[src/rtl/dino_pkg.sv]
// Shared constants and types for the dino game: screen geometry, the obstacle
// state encoding and the spawn LFSR definition.
package dino_pkg;
  localparam int SCREEN_W = 640;
  localparam int SPRITE_W = 16;
  localparam int DINO_X   = 48;
  localparam int GAP_W    = 8;

  typedef enum logic [1:0] {IDLE, WAIT, MOVE, FROZEN} obs_state_t;

  localparam logic [7:0] LFSR_SEED = 8'hA5;
  // Taps 8,6,5,4 of the polynomial map to bit indices 7,5,4,3
  localparam logic [7:0] LFSR_TAPS = 8'b1011_1000;

  function automatic logic [7:0] lfsr8_next(input logic [7:0] s);
    return {s[6:0], ^(s & LFSR_TAPS)};
  endfunction
endpackage

[src/rtl/obs_ctrl_if.sv]
// Frame/control inputs and obstacle outputs of obs_ctrl, bundled for the
// game top; xpos width follows the renderer's coordinate shift.
interface obs_ctrl_if #(parameter int CONV = 0);
  logic            i_frame_tick;
  logic            i_start;
  logic            i_crash;
  logic [9:CONV]   o_xpos;
  logic            o_active;
  logic            o_pass;
  logic [3:0]      o_speed;

  modport master (
    output i_frame_tick, i_start, i_crash,
    input  o_xpos, o_active, o_pass, o_speed
  );

  modport slave (
    input  i_frame_tick, i_start, i_crash,
    output o_xpos, o_active, o_pass, o_speed
  );
endinterface

[src/rtl/lfsr8.sv]
// Free-running 8-bit Fibonacci LFSR; reloads its nonzero seed on reset so it
// never locks up at zero.
module lfsr8
  import dino_pkg::*;
(
  input  logic       clk,
  input  logic       rst,
  output logic [7:0] state
);
  always_ff @(posedge clk) begin
    if (rst) state <= LFSR_SEED;
    else     state <= lfsr8_next(state);
  end
endmodule

[src/rtl/obs_ctrl.sv]
// Obstacle motion controller: spawn off-screen right, scroll left per frame,
// despawn with a random gap, pass pulses with a speed ramp, freeze on crash.
module obs_ctrl #(
  parameter int CONV       = 0,
  parameter int SCREEN_W   = dino_pkg::SCREEN_W,
  parameter int SPRITE_W   = dino_pkg::SPRITE_W,
  parameter int DINO_X     = dino_pkg::DINO_X,
  parameter int MIN_GAP    = 30,
  parameter int SPEED_INIT = 2,
  parameter int SPEED_MAX  = 8
) (
  input  logic     clk,
  input  logic     rst,
  obs_ctrl_if.slave bus
);
  import dino_pkg::*;

  localparam int         W        = 10 - CONV;
  localparam logic [W-1:0] SPAWN_X = W'((SCREEN_W + SPRITE_W) >> CONV);
  localparam logic [W-1:0] PASS_X  = W'(DINO_X >> CONV);
  localparam logic [3:0] SPD_INIT = 4'(SPEED_INIT);
  localparam logic [3:0] SPD_MAX  = 4'(SPEED_MAX);

  obs_state_t       state, state_nxt;
  logic [W-1:0]     xpos, xpos_nxt, step_x;
  logic             active, active_nxt;
  logic             pass, pass_nxt;
  logic [3:0]       speed, speed_nxt;
  logic [GAP_W-1:0] gap, gap_nxt, fresh_gap;
  logic [2:0]       pcnt, pcnt_nxt;
  logic [7:0]       lfsr;
  logic             lfsr_unused;

  lfsr8 u_lfsr (.clk(clk), .rst(rst), .state(lfsr));

  assign lfsr_unused = ^lfsr[7:6];
  assign fresh_gap   = GAP_W'(MIN_GAP) + GAP_W'(lfsr[5:0]);
  // Clamp to zero instead of wrapping when the step would overshoot the edge
  assign step_x      = (xpos <= W'(speed)) ? '0 : xpos - W'(speed);

  always_ff @(posedge clk) begin
    if (rst) begin
      state  <= IDLE;
      xpos   <= '0;
      active <= 1'b0;
      pass   <= 1'b0;
      speed  <= SPD_INIT;
      gap    <= '0;
      pcnt   <= '0;
    end else begin
      state  <= state_nxt;
      xpos   <= xpos_nxt;
      active <= active_nxt;
      pass   <= pass_nxt;
      speed  <= speed_nxt;
      gap    <= gap_nxt;
      pcnt   <= pcnt_nxt;
    end
  end

  always_comb begin
    state_nxt  = state;
    xpos_nxt   = xpos;
    active_nxt = active;
    pass_nxt   = 1'b0;
    speed_nxt  = speed;
    gap_nxt    = gap;
    pcnt_nxt   = pcnt;
    unique case (state)
      IDLE: begin
        if (bus.i_start) begin
          state_nxt = WAIT;
          gap_nxt   = fresh_gap;
          speed_nxt = SPD_INIT;
          pcnt_nxt  = '0;
        end
      end
      WAIT: begin
        if (bus.i_crash) begin
          state_nxt = FROZEN;
        end else if (bus.i_frame_tick) begin
          if (gap == '0) begin
            state_nxt  = MOVE;
            xpos_nxt   = SPAWN_X;
            active_nxt = 1'b1;
          end else begin
            gap_nxt = gap - GAP_W'(1);
          end
        end
      end
      MOVE: begin
        if (bus.i_crash) begin
          state_nxt = FROZEN;
        end else if (bus.i_frame_tick) begin
          xpos_nxt = step_x;
          if (step_x == '0) begin
            state_nxt  = WAIT;
            active_nxt = 1'b0;
            gap_nxt    = fresh_gap;
          end
          // Crossing test uses the clamped position so a despawn can still pulse
          if (xpos >= PASS_X && step_x < PASS_X) begin
            pass_nxt = 1'b1;
            pcnt_nxt = pcnt + 3'd1;
            if (pcnt == 3'd7)
              speed_nxt = (speed >= SPD_MAX) ? SPD_MAX : speed + 4'd1;
          end
        end
      end
      FROZEN: begin
        if (bus.i_start) begin
          state_nxt  = WAIT;
          xpos_nxt   = '0;
          active_nxt = 1'b0;
          gap_nxt    = fresh_gap;
          speed_nxt  = SPD_INIT;
          pcnt_nxt   = '0;
        end
      end
      default: state_nxt = IDLE;
    endcase
  end

  assign bus.o_xpos   = xpos;
  assign bus.o_active = active;
  assign bus.o_pass   = pass;
  assign bus.o_speed  = speed;
endmodule
[src/flat_wrapper.sv]
// flat-port wrapper written by rule: the top's interface ports become plain ports
module obs_ctrl_flat import dino_pkg::*;
#(
  parameter int CONV       = 0,
  parameter int SCREEN_W   = dino_pkg::SCREEN_W,
  parameter int SPRITE_W   = dino_pkg::SPRITE_W,
  parameter int DINO_X     = dino_pkg::DINO_X,
  parameter int MIN_GAP    = 30,
  parameter int SPEED_INIT = 2,
  parameter int SPEED_MAX  = 8
)
  (clk, rst, bus_i_frame_tick, bus_i_start, bus_i_crash, bus_o_xpos, bus_o_active, bus_o_pass, bus_o_speed);
  obs_ctrl_if #(.CONV(CONV)) bus_i ();
  input  logic clk;
  input  logic rst;
  input wire logic [$bits(bus_i.i_frame_tick)-1:0] bus_i_frame_tick;
  input wire logic [$bits(bus_i.i_start)-1:0] bus_i_start;
  input wire logic [$bits(bus_i.i_crash)-1:0] bus_i_crash;
  output wire logic [$bits(bus_i.o_xpos)-1:0] bus_o_xpos;
  output wire logic [$bits(bus_i.o_active)-1:0] bus_o_active;
  output wire logic [$bits(bus_i.o_pass)-1:0] bus_o_pass;
  output wire logic [$bits(bus_i.o_speed)-1:0] bus_o_speed;
  assign bus_i.i_frame_tick = bus_i_frame_tick;
  assign bus_i.i_start = bus_i_start;
  assign bus_i.i_crash = bus_i_crash;
  assign bus_o_xpos = bus_i.o_xpos;
  assign bus_o_active = bus_i.o_active;
  assign bus_o_pass = bus_i.o_pass;
  assign bus_o_speed = bus_i.o_speed;
  obs_ctrl #(.CONV(CONV), .SCREEN_W(SCREEN_W), .SPRITE_W(SPRITE_W), .DINO_X(DINO_X), .MIN_GAP(MIN_GAP), .SPEED_INIT(SPEED_INIT), .SPEED_MAX(SPEED_MAX)) u_core (.clk(clk), .rst(rst), .bus(bus_i));
endmodule
[config.mk]
export PLATFORM = asap7
export DESIGN_NAME = obs_ctrl_flat
export DESIGN_NICKNAME = d
export VERILOG_FILES = /design/src/rtl/dino_pkg.sv /design/src/rtl/obs_ctrl_if.sv /design/src/rtl/lfsr8.sv /design/src/rtl/obs_ctrl.sv /design/src/flat_wrapper.sv
export SDC_FILE = /design/constraint.sdc
export NUM_CORES = 1
export LEC_CHECK = 0
export BUFFER_PORTS_ARGS = -buffer_cell BUFx2_ASAP7_75t_R
export CORE_MARGIN = 1
export CORE_UTILIZATION = 45
export CORNER = TC
export CTS_BUF_LIST = BUFx16f_ASAP7_75t_R
export DETAILED_ROUTE_END_ITERATION = 8
export PLACE_DENSITY_LB_ADDON = 0.12
export SLEW_MARGIN = 20
export SYNTH_ARGS = -nofsm -noshare
export SYNTH_HDL_FRONTEND = slang
export SYNTH_HIERARCHICAL = 1
export SYNTH_MINIMUM_KEEP_SIZE = 0
export SYNTH_SLANG_ARGS = --single-unit
[constraint.sdc]
# times in ps, capacitances in fF
create_clock -name clk -period 1080 [get_ports clk]
set_input_delay 162 -clock clk [delete_from_list [all_inputs] [get_ports clk]]
set_output_delay 162 -clock clk [all_outputs]
set_load 5 [all_outputs]
# ---- Word level (Yosys, flattened, before mapping)
# Cells that the tools add are included.
dict set report op_classes {
  n_eq_ne 19
  muxes 45
  n_addsub 5
  n_reduce_logical 15
  magnitude_cmp 4
  bitwise_logic 2
}
# operator n
set ops {}
lappend ops {{10-bit two-way mux} 7}
lappend ops {{8-bit two-way mux} 7}
lappend ops {{10-bit case mux with 3 select lines} 1}
lappend ops {{4-bit two-way mux} 6}
lappend ops {{8-bit case mux with 3 select lines} 1}
lappend ops {{2-bit two-way mux} 7}
lappend ops {{7-bit AND reduction} 2}
lappend ops {{3-bit two-way mux} 4}
lappend ops {{2-bit inequality test, second input constant} 6}
lappend ops {{10-bit by 6-bit greater-or-equal comparator with 1-bit output, second input constant} 1}
lappend ops {{10-bit by 4-bit less-or-equal comparator with 1-bit output} 1}
lappend ops {{10-bit zero test} 1}
lappend ops {{10-bit by 6-bit less-than comparator with 1-bit output, second input constant} 1}
lappend ops {{2-bit by 1-bit inequality test with 1-bit output, second input constant} 5}
lappend ops {{5-bit AND reduction} 2}
lappend ops {{10-bit by 4-bit subtractor with 10-bit output} 1}
lappend ops {{8-bit zero test} 1}
lappend ops {{1-bit two-way mux} 8}
lappend ops {{4-bit case mux with 2 select lines} 1}
lappend ops {{8-bit AND reduction} 1}
lappend ops {{8-bit XOR reduction} 1}
lappend ops {{8-bit by 1-bit subtractor with 8-bit output, second input constant} 1}
lappend ops {{5-bit by 6-bit adder with 7-bit output, first input constant} 1}
lappend ops {{3-bit by 2-bit inequality test with 1-bit output, second input constant} 2}
lappend ops {{other kinds (18)} 21}
dict set report word_totals {
  output_inout_bits 16
  elab_cells 98
  inputBits 5
  reg_bits 37
}

# ---- Longest topological paths before layout
# Gate-level depths: netlist of the first run.
dict set report depth {
  word_depth 8
  ltp_mapped 13
  depth_no_buf 12
}

# ---- By module
# Netlist of the first run, hierarchy kept.
# module area_each_um2 instances seq_area_each_um2 cells_per_inst
set by_module_without_submodules {}
lappend by_module_without_submodules {obs_ctrl 30.982 1 8.456 262}
lappend by_module_without_submodules {lfsr8 4.024 1 2.333 28}

# ---- Least setup slack after synthesis of the first run
# Ideal clock, no wire load.
dict set report synth_path {
  kind {register to register}
  from {register u_core.speed[0] (netlist: u_core/bus.o_speed[0])}
  to {register u_core.speed[1] (netlist: u_core/bus.o_speed[1])}
  n_path_buf 1
  setup_ps 21.4
  arrival_ps 437.5
  required_ps 1058.6
  stages_incl_launch_ff 14
  synth_period_minus_slack_ps 458.9
  setup_slack_ps 621.1
  cell_sequence {DFFHQNx1 INVx1 NAND2x1 INVx1 FAx1 INVx1 MAJx2 MAJx2 OR3x1 OA211x2 AND5x1 BUFx6f OA211x2 AOI211x1}
}
dict set report synth_between {
  elab_chain_cells 7
  elab_cells_between_ends 15
  classes_between {2 x add/sub; 3 x order compare; 1 x eq/ne; 7 x mux; 2 x reduce/logical}
}
# element line_no
set synth_rtl {}
lappend synth_rtl {{start, declared} obs_ctrl.sv:28} ;# logic [3:0] speed, speed_nxt;
lappend synth_rtl {{start signal, assigned} obs_ctrl.sv:55} ;# speed <= speed_nxt;
lappend synth_rtl {{branches (longest 7 deep; another with 10-bit by 4-bit subtractor with 10-bit output)} --}
# Several ways; the timed one is not identified. The select of a mux whose other input is x is not followed.
# A chain may end at the register's enable or synchronous reset.

# ---- Worst setup path after layout of the first run
dict set report layout_path {
  from {register u_core.speed[0] (netlist: u_core/bus.o_speed[0])}
  to {register u_core.gap[2]}
}
dict set report layout_between {
  elab_chain_cells 5
  elab_cells_between_ends 6
  classes_between {1 x add/sub; 1 x order compare; 1 x eq/ne; 1 x mux; 2 x reduce/logical}
}
# element line_no
set layout_rtl {}
lappend layout_rtl {{10-bit by 4-bit subtractor with 10-bit output or 10-bit by 4-bit less-or-equal comparator with 1-bit output (tied branches)} obs_ctrl.sv:39} ;# assign step_x = (xpos <= W'(speed)) ? '0 : xpos - W'(speed);
lappend layout_rtl {{10-bit two-way mux (*)} obs_ctrl.sv:39}
lappend layout_rtl {{10-bit zero test (*)} obs_ctrl.sv:96} ;# if (step_x == '0) begin
lappend layout_rtl {{2-bit by 1-bit inequality test with 1-bit output (no line) (*)} --}
lappend layout_rtl {{7-bit AND reduction (no line) (*)} --}
lappend layout_rtl {{end signal, assigned} obs_ctrl.sv:56} ;# gap <= gap_nxt;
lappend layout_rtl {{end, declared} obs_ctrl.sv:29} ;# logic [GAP_W-1:0] gap, gap_nxt, fresh_gap;
# Every way passes the cells marked *; elsewhere a longest branch is shown, timed or not.

==> results of run 1 <==
[layer usage]
| metal | global-route usage [%] | vias up | part of all wire (%) |
|---|---|---|---|
| M1 | - | 1003 | - |
| M2 | 17.13 | 1333 | 46 |
| M3 | 12.73 | 83 | 46 |
| M4 | 2.032 | 17 | 5.4 |
| M5 | 1.481 | 0 | 2.3 |
| M6 | 0 | 0 | 0 |
| M7 | 0 | - | 0 |
[final timing paths]
check | startpoint | depth (start not counted) | endpoint | slack (ps)
max | u_core/bus.o_speed[0] | 12 | u_core/gap[2] | 594
min | u_core/u_lfsr/state[6] | 1 | u_core/u_lfsr/state[7] | 47
max reg2reg | u_core/bus.o_speed[0] | 12 | u_core/gap[2] | 594
min reg2reg | u_core/u_lfsr/state[6] | 1 | u_core/u_lfsr/state[7] | 47
[metrics by stage]
step                      worst slack, ps  power [mW]
final                               593.8      0.1479
after global routing                571.9      0.1513
after CTS                           596.0      0.1481
after detailed placement            598.8     0.09041
after global placement              606.5     0.09042
after floorplan                     621.1     0.08687
[sequential cells by signal, summed over array words and instances, names as in the netlist]
name	flops
u_core/bus.o_pass	1
u_core/bus.o_active	1
u_core/state	2
u_core/pcnt	3
u_core/bus.o_speed	4
u_core/bus.o_xpos	10
u_core/u_lfsr/state	8
u_core/gap	8
[layout by cell type, fill, tap and decap left out, types with 2 or more instances in the layout]
master and instances:
OAI22x1 4, INVx5 2, OA21x2 18, AO32x1 2, INVx2 2, OR3x1 10, AND3x1 19, BUFx16f 6
BUFx2 20, OAI21x1 11, INVx1 39, XOR2x1 2, AND2x2 13, AO21x1 18, AO22x1 3, DFFHQNx1 37
AOI221x1 2, AND4x1 8, MAJx2 4, XNOR2x2 11, AOI211x1 2, OA211x2 14, NAND2x1 18, NOR2x1 12
XOR2x2 2, NAND2x2 2, OR2x2 6, AOI21x1 11
[critical path, cell delays in order, from the launching register on]
cell      delay [ps]
DFFHQNx1          70
INVx1             24
NAND2x1           25
INVx1             18
FAx1              31
INVx1             17
MAJx2             33
MAJx2             38
OAI21x1           34
NAND2x2           26
AND4x1            67
OA211x2           68
OA21x2            24
[final cells by class]
cell class	count	area [sq um]	share of cell area [%]
timing repair buffer	20	1.458	3.709
tap	64	1.866	4.748
inverter	42	1.925	4.896
multi-input combinational	197	21.17	53.86
sequential	37	10.79	27.45
clock inverter	2	0.1750	0.4451
clock buffer	6	1.925	4.896
[where the power goes]
group	internal (mW)	switching, mW	total [mW]	leakage, nW
combinational	0.0188	0.0205	0.0393	25.5
sequential	0.0462	0.00422	0.0504	8.23
clock	0.0392	0.0190	0.0582	3.27
==> metrics.md, run 1 <==
| Metric | Value |
|---|---|
| CP Max Fanout | 15 |
| Input/output buffers | 20 |
| First-pass GRT wire length | 1018 microns |
| Slew margin rel. | 53.15% |
| Fmax | 2.057 GHz |
| Yosys warnings | 34 |
| Vias | 2436 |
| Synthesized area per cell | 0.1212 sq um |
| Root buf cell | BUFx16f |
| N_diodes | 0 |
| Outcome | finished clean |
| Setup TNS | 0 ps |
| Placed cells | 360 |
| Final period util | 45.02% |
| Starting density of the core | 46.20% |
| Worst slew pin tran | 149.9 ps |
| GRT overflow | 0 |
| RSZ-0062 raised after global routing | false |
| Final setup fails | 0 |
| Routed wl M3 | 284 microns |
| Drt total wl | 616 microns |
| Row cnt | 32 |
| Hold Buf Count CTS | 0 |
| Worst-Skew Late Latency | 41 ps |
| Vias/cell | 6.620 |
| Net count, final | 309 |
| WP data required | 1115 ps |
| CORE AREA | 75.58 sq um |
| Period minus WS final | 486.2 ps |
| Post-CTS Setup Inserts | 0 |
| Final Instance Area | 39.31 sq um |
| Number of global-route vias before repair | 2227 |
| Final hold viol count | 0 |
| Pins Over Slew Limit | 0 |
| Crit path kind | reg2reg |
| Routed Antenna Nets | 0 |
| DP HPWL | 442.5 microns |
| Die area | 116.8 sq um |
| Clk buf depth | 2 |
| Largest net degree at the start of global routing | 22 |
| Fin Clk Skew | 2.486 ps |
| Chip height | 10.81 microns |
| Syn Nets | 294 |
| Leak Pwr | 37.05 nW |
| First drt pass iteration count | 3 |
| I/O pin count | 21 |
| Wire length on M2 | 284 microns |
| Crit path DAT | 521 ps |
| GR Util All Layers | 6.849% |
| MaxCap Viol Count | 0 |
| Startpoint Class | register |
| Number of fill cells in the layout | 432 |
| H-tree levels | 2 |
| CTS Sinks | 37 |
| DP Area | 37.21 sq um |
| RD Place Congestion | 0.5795 |
| Resized cells post-CTS | 0 |
| TritonCTS buffer count | 5 |
| Layout Utilization | 52.01% |
| Fraction of layout cells with a size suffix above 1 | 33.55% |
| M4 wire length | 33 microns |
| PD cells | 3762 nW/um^2 |
| Finished Layout Cells | 368 |
| Worst IR drop on VDD | 1.075 mV |
| DRC viols | 0 |
| Mapped Cells | 288 |
| Clock Pin Slew Worst Setup and Hold Paths | 12 ps |
| CP endpoint kind | register |
| Hold WC Path Type | reg2reg |
| CTS tree | done |
| Post-DR wirelength/cell | 1.674 microns |
| Initial DRC count | 11 |
| Layout Area Growth over Synthesis | 12.57% |
| Die X | 10.81 microns |
| Post-Syn Area | 34.92 sq um |
| WHS | 46.59 ps |
No activity file was read; power rests on OpenSTA's default activity.
==> run 2, diff against run 1 <==
- clock period: 1080 -> 490 ps (I/O delays scaled with it)
==> run 2 against run 1 <==
  * Register-to-register slack lost 550 ps
  * Clock power grew 120%
  * Power grew 120%
  * Fmax grew 8.5%
  * Clock skew grew 0.39 ps
  * Sequential cell count is the same
  * Sequential share of layout area shrank 0.42 points
  * Critical path depth shrank 1
  * Cell area grew 1.6%
  * First-iteration DRC count grew to 5.3 times the previous value
==> metrics.md, run 2 (same netlist as run 1, synthesis figures left out) <==
| Metric | Value |
|---|---|
| Period minus WS final | 448.1 ps (-38.11 ps) |
| Psw | 96.81 uW (+120%) |
| MaxCap Viol Count | 0 (unchanged) |
| Post-CTS Setup Inserts | 0 (unchanged) |
| Worst IR drop on VDD | 2.875 mV (+170%) |
| Startpoint Class | register |
| Leak Pwr | 38.10 nW (+2.8%) |
| Worst slew pin tran | 123.6 ps (-26.29 ps) |
| Chip height | 10.81 microns (unchanged) |
| Resized cells post-CTS | 0 (unchanged) |
| Fmax | 2.231 GHz (+8.5%) |
| Gr busiest metal | M2 |
| Switch share | 29.51% (-0.066 points) |
| RD Place Congestion | 0.5817 (+0.38%) |
| Setup TNS | 0 ps (unchanged) |
| Final period util | 91.46% (+46 points) |
| Routing usage on M2 | 16.78% (-0.35 points) |
| Fin Clk Skew | 2.874 ps (+0.3887 ps) |
| Crit path DAT | 485 ps (-37 ps) |
| Routed Antenna Nets | 0 (unchanged) |
| Final hold viol count | 0 (unchanged) |
| Vias/cell | 6.576 (-0.66%) |
| Initial DRC count | 58 (+47) |
| H-tree levels | 2 (unchanged) |
| Hold WC Path Type | reg2reg |
| Layout Area Growth over Synthesis | 14.32% |
| I/O pin count | 21 (unchanged) |
| Die X | 10.81 microns (unchanged) |
| GRT overflow | 0 (unchanged) |
| Gate power share | 27.4% (+0.9 points) |
| Finished Layout Cells | 375 (+1.9%) |
| CORE AREA | 75.58 sq um (unchanged) |
| Final Power | 328.1 uW (+120%) |
| WHS | 46.48 ps (-0.1154 ps) |
| Final setup fails | 0 (unchanged) |
| Die area | 116.8 sq um (unchanged) |
| Crit path kind | reg2reg |
| Max stage delay on crit path | 65 ps (-5 ps) |
| Root buf cell | BUFx16f |
| Number of global-route vias before repair | 2375 (+6.6%) |
| M4 usage in global routing | 1.676% (-0.36 points) |
| DRC viols | 0 (unchanged) |
| M3 Usage GRT | 14.40% (+1.7 points) |
| CP endpoint kind | register |
| CP delay by family, top | simple AND/OR/NAND/NOR gates |
| Vias | 2466 (+1.2%) |
| Fraction of layout cells with a size suffix above 1 | 35.05% (+1.5 points) |
| CP Buf/Inv Count | 2 (-1) |
| Net count, final | 316 (+2.3%) |
| Clk buf depth | 2 (unchanged) |
| Flop pwr share | 33.5% (-0.6 points) |
| CTS Sinks | 37 (unchanged) |
| Largest net degree at the start of global routing | 22 (unchanged) |
| Cell Int Power | 231.2 uW (+120%) |
| Pins Over Slew Limit | 0 (unchanged) |
| PD cells | 8218 nW/um^2 (+120%) |
| Post-DR wirelength/cell | 1.691 microns (+1.0%) |
| DP HPWL | 469.2 microns (+6.0%) |
| First-pass GRT wire length | 1058 microns (+3.9%) |
| Starting density of the core | 46.20% (unchanged) |
| Commonest non-fill, non-tap cell in the layout | INVx1 |
| WP data required | 526 ps (-589 ps) |
| Worst-path cell chain | NAND2x1, INVx1, FAx1, INVx1, MAJx2, MAJx2, OR3x1, OA211x2, AND5x1, OA211x2, AO21x2 |
| Clock Pin Slew Worst Setup and Hold Paths | 12 ps (about the same) |
| CTS tree | done |
| Max FFs per register | 10 (unchanged) |
| GR Util All Layers | 7.131% (+0.28 points) |
| Drt total wl | 634 microns (+2.9%) |
| Hold Buf Count CTS | 0 (unchanged) |
| Most frequent cells in the layout | INVx1 (39), DFFHQNx1 (37), BUFx2 (20), AND3x1 (19) |
| Worst-Skew Late Latency | 41 ps (about the same) |
| Placed cells | 367 (+1.9%) |
| Clock share of power | 39.1% (-0.3 points) |
| Outcome | finished clean |
| RSZ-0062 raised after global routing | false |
| Slew margin rel. | 61.36% (+8.2 points) |
| TritonCTS buffer count | 5 (unchanged) |
| Row cnt | 32 (unchanged) |
| CP max stage cell | DFFHQNx1 |
| Input/output buffers | 20 (unchanged) |
| CP Max Fanout | 12 (-3) |
| N_diodes | 0 (unchanged) |
| First drt pass iteration count | 4 (+1) |
run 2: changes by cell type in the layout (fill, tap and decap cells not counted), sizes merged:
cell | before | now
BUF | 26 | 33
run 2: metal layers:
layer	vias to the layer above	wire length, microns
M7	-	0
M6	0	0
M5	0	17
M4	18	38
M3	95	305
M2	1336	272
M1	1017	-
run 2: through the flow:
step / util (%) / instance area (sq um) / worst slack (ps)
floorplan: - / 34.92 / 31.11
global placement: 50.04 / 37.82 / 48.07
detailed placement: 50.04 / 37.82 / 41.80
CTS: 52.82 / 39.92 / 45.69
global route: 52.82 / 39.92 / 32.30
finish: 52.82 / 39.92 / 41.87
run 2: worst paths after layout:
path / startpoint / end / slack [ps] / cells after the start
worst min-delay path: u_core/u_lfsr/state[6] / u_core/u_lfsr/state[7] / 46 / 1
worst min register to register: u_core/u_lfsr/state[6] / u_core/u_lfsr/state[7] / 46 / 1
worst max register to register: u_core/bus.o_xpos[0] / u_core/bus.o_speed[3] / 42 / 11
worst max-delay path: u_core/bus.o_xpos[0] / u_core/bus.o_speed[3] / 42 / 11
run 2: power by group through the flow:
stage / registers [mW] / logic, mW / clock network (mW)
final: 0.110 / 0.0899 / 0.128
after global routing: 0.110 / 0.0942 / 0.132
after CTS: 0.110 / 0.0903 / 0.129
after detailed placement: 0.112 / 0.0899 / 0
after global placement: 0.112 / 0.0895 / 0
after floorplan: 0.111 / 0.0809 / 0
run 2: area by class of cell:
cell class,count,area [sq um]
clock buffer,6,1.925
clock inverter,2,0.1750
fill,405,35.66
inverter,42,1.925
multi-input combinational,197,21.17
sequential,37,10.79
tap,64,1.866
timing repair buffer,27,2.070
==> run 3, diff against run 2 <==
- CORE_ASPECT_RATIO: unset -> 1.75
==> run 3 against run 2 <==
  * Cell area grew 0.66%
  * Clock skew is 0.79 ps lower
  * Clock power decreased by 14%
  * Core utilization up 0.97 points
  * Sequential share of layout area shrank 0.18 points
  * Hold slack got worse by 0.49 ps
  * Register-to-register slack better by 5 ps
  * Sequential cell count unchanged
  * Critical path depth did not move
  * Critical path type unchanged
  * Critical endpoint unchanged
==> metrics.md, run 3 (same netlist as run 1, synthesis figures left out) <==
| Metric | Value |
|---|---|
| Hold WC Path Type | reg2reg |
| Final setup fails | 0 (unchanged) |
| TritonCTS buffer count | 5 (unchanged) |
| Layout Area Growth over Synthesis | 15.07% |
| Drt total wl | 669 microns (+5.5%) |
| CP Max Fanout | 12 (unchanged) |
| Leak Pwr | 37.44 nW (-1.7%) |
| Max FFs per register | 10 (unchanged) |
| First-pass GRT wire length | 1118 microns (+5.7%) |
| Slew margin rel. | 65.12% (+3.8 points) |
| Initial DRC count | 34 (-41%) |
| Switch share | 30.14% (+0.63 points) |
| Most frequent cells in the layout | INVx1 (40), DFFHQNx1 (37), BUFx2 (20), AND3x1 (19) |
| Input/output buffers | 20 (unchanged) |
| Period minus WS final | 443.3 ps (-4.829 ps) |
| Root buf cell | BUFx16f |
| WHS | 45.98 ps (-0.4930 ps) |
| Net count, final | 316 (unchanged) |
| CTS Sinks | 37 (unchanged) |
| RSZ-0062 raised after global routing | false |
| Die area | 118.2 sq um (+1.2%) |
| Post-CTS Setup Inserts | 0 (unchanged) |
| Resized cells post-CTS | 0 (unchanged) |
| Clock share of power | 35.5% (-3.6 points) |
| Number of fill cells in the layout | 439 (+8.4%) |
| Hold Buf Count CTS | 0 (unchanged) |
| M4 wire length | 27 microns (-29%) |
| Psw | 93.68 uW (-3.2%) |
| Clk buf depth | 2 (unchanged) |
| Layout Utilization | 53.79% (+0.97 points) |
| Final Power | 310.8 uW (-5.3%) |
| Finished Layout Cells | 395 (+5.3%) |
| I/O pin count | 21 (unchanged) |
| Vias | 2463 (-0.12%) |
| Vias/cell | 6.235 (-5.2%) |
| Crit path DAT | 480 ps (-5 ps) |
| Row cnt | 42 (+31%) |
| Pins Over Slew Limit | 0 (unchanged) |
| WP data required | 526 ps (about the same) |
| Final period util | 90.47% (-0.99 points) |
| Crit path kind | reg2reg |
| Starting density of the core | 46.74% (+0.54 points) |
| Largest net degree at the start of global routing | 21 (-4.5%) |
| Worst-Skew Late Latency | 40 ps (about the same) |
| H-tree levels | 2 (unchanged) |
| Clock Pin Slew Worst Setup and Hold Paths | 10 ps (-2 ps) |
| RD Place Congestion | 0.5580 (-4.1%) |
| Max stage delay on crit path | 65 ps (about the same) |
| Flop pwr share | 35.5% (+2.0 points) |
| CP Buf/Inv Count | 2 (unchanged) |
| Fraction of layout cells with a size suffix above 1 | 34.73% (-0.32 points) |
| DP HPWL | 522.3 microns (+11%) |
| CP endpoint kind | register |
| Outcome | finished clean |
| GRT overflow | 0 (unchanged) |
| Routed Antenna Nets | 0 (unchanged) |
| Gate power share | 29.0% (+1.6 points) |
| Setup TNS | 0 ps (unchanged) |
| Chip height | 13.65 microns (+26%) |
| CP max stage cell | DFFHQNx1 |
| Cell Int Power | 217.0 uW (-6.1%) |
| CTS tree | done |
| N_diodes | 0 (unchanged) |
| Routed wl M3 | 390 microns (+28%) |
| Final hold viol count | 0 (unchanged) |
| Worst IR drop on VDD | 2.132 mV (-26%) |
| First drt pass iteration count | 3 (-1) |
| Commonest non-fill, non-tap cell in the layout | INVx1 |
| Worst-path cell chain | NAND2x1, INVx1, FAx1, INVx1, MAJx2, MAJx2, OR3x1, OA211x2, AND5x1, OA211x2, AO21x2 |
| Startpoint Class | register |
| DRC viols | 0 (unchanged) |
| Wire length on M2 | 233 microns (-14%) |
| Number of global-route vias before repair | 2370 (-0.21%) |
| CP delay by family, top | simple AND/OR/NAND/NOR gates |
| CORE AREA | 74.71 sq um (-1.2%) |
| Placed cells | 387 (+5.4%) |
| Post-DR wirelength/cell | 1.694 microns (+0.18%) |
| Fin Clk Skew | 2.089 ps (-0.7853 ps) |
| Worst slew pin tran | 111.6 ps (-12.03 ps) |
| Fmax | 2.256 GHz (+1.1%) |
| Die X | 8.658 microns (-20%) |
| PD cells | 7734 nW/um^2 (-5.9%) |
| MaxCap Viol Count | 0 (unchanged) |
| GR Util All Layers | 7.485% (+0.35 points) |
[run 3: cell count changes in the layout (fill, tap and decap cells not counted), sizes merged]
cell / delta
BUF: -1
INV: +1
[run 3: path summary, 6_finish.rpt]
path / from / end / slack [ps] / cells past startpoint
max: u_core/bus.o_xpos[0] / u_core/bus.o_speed[3] / 47 / 11
min: u_core/u_lfsr/state[6] / u_core/u_lfsr/state[7] / 46 / 1
max reg2reg: u_core/bus.o_xpos[0] / u_core/bus.o_speed[3] / 47 / 11
min reg2reg: u_core/u_lfsr/state[6] / u_core/u_lfsr/state[7] / 46 / 1
[run 3: area by class of cell]
type / instances / area [sq um] / area share, %
multi-input cells: 197 / 21.17 / 52.69
clock inverters: 3 / 0.1750 / 0.4354
clock buffers: 5 / 1.604 / 3.991
flip-flops and latches: 37 / 10.79 / 26.85
repair buffers: 27 / 2.070 / 5.152
well taps: 84 / 2.449 / 6.096
inverters: 42 / 1.925 / 4.790
[run 3: metrics by stage]
stage / cell area (sq um) / setup slack, ps
5_1_grt: 40.18 / 26.76
3_3_place_gp: 38.40 / 47.45
4_1_cts: 40.18 / 46.37
2_1_floorplan: 34.92 / 31.11
3_5_place_dp: 38.40 / 42.49
6_report: 40.18 / 46.70
[run 3: power groups by stage]
stage / clock network [mW] / registers [mW] / logic (mW)
detailed placement: 0 / 0.112 / 0.0904
global placement: 0 / 0.112 / 0.0902
floorplan: 0 / 0.111 / 0.0809
CTS: 0.111 / 0.110 / 0.0907
finish: 0.110 / 0.110 / 0.0902
global route: 0.114 / 0.111 / 0.0945
[run 3: per-layer routing]
metal	track usage [%]	vias to the layer above	share of wire (%)
M7	0	-	0
M6	0	0	0
M5	2.699	0	2.7
M4	1.447	15	4.0
M3	18.19	72	58
M2	13.40	1358	35
M1	-	1018	-
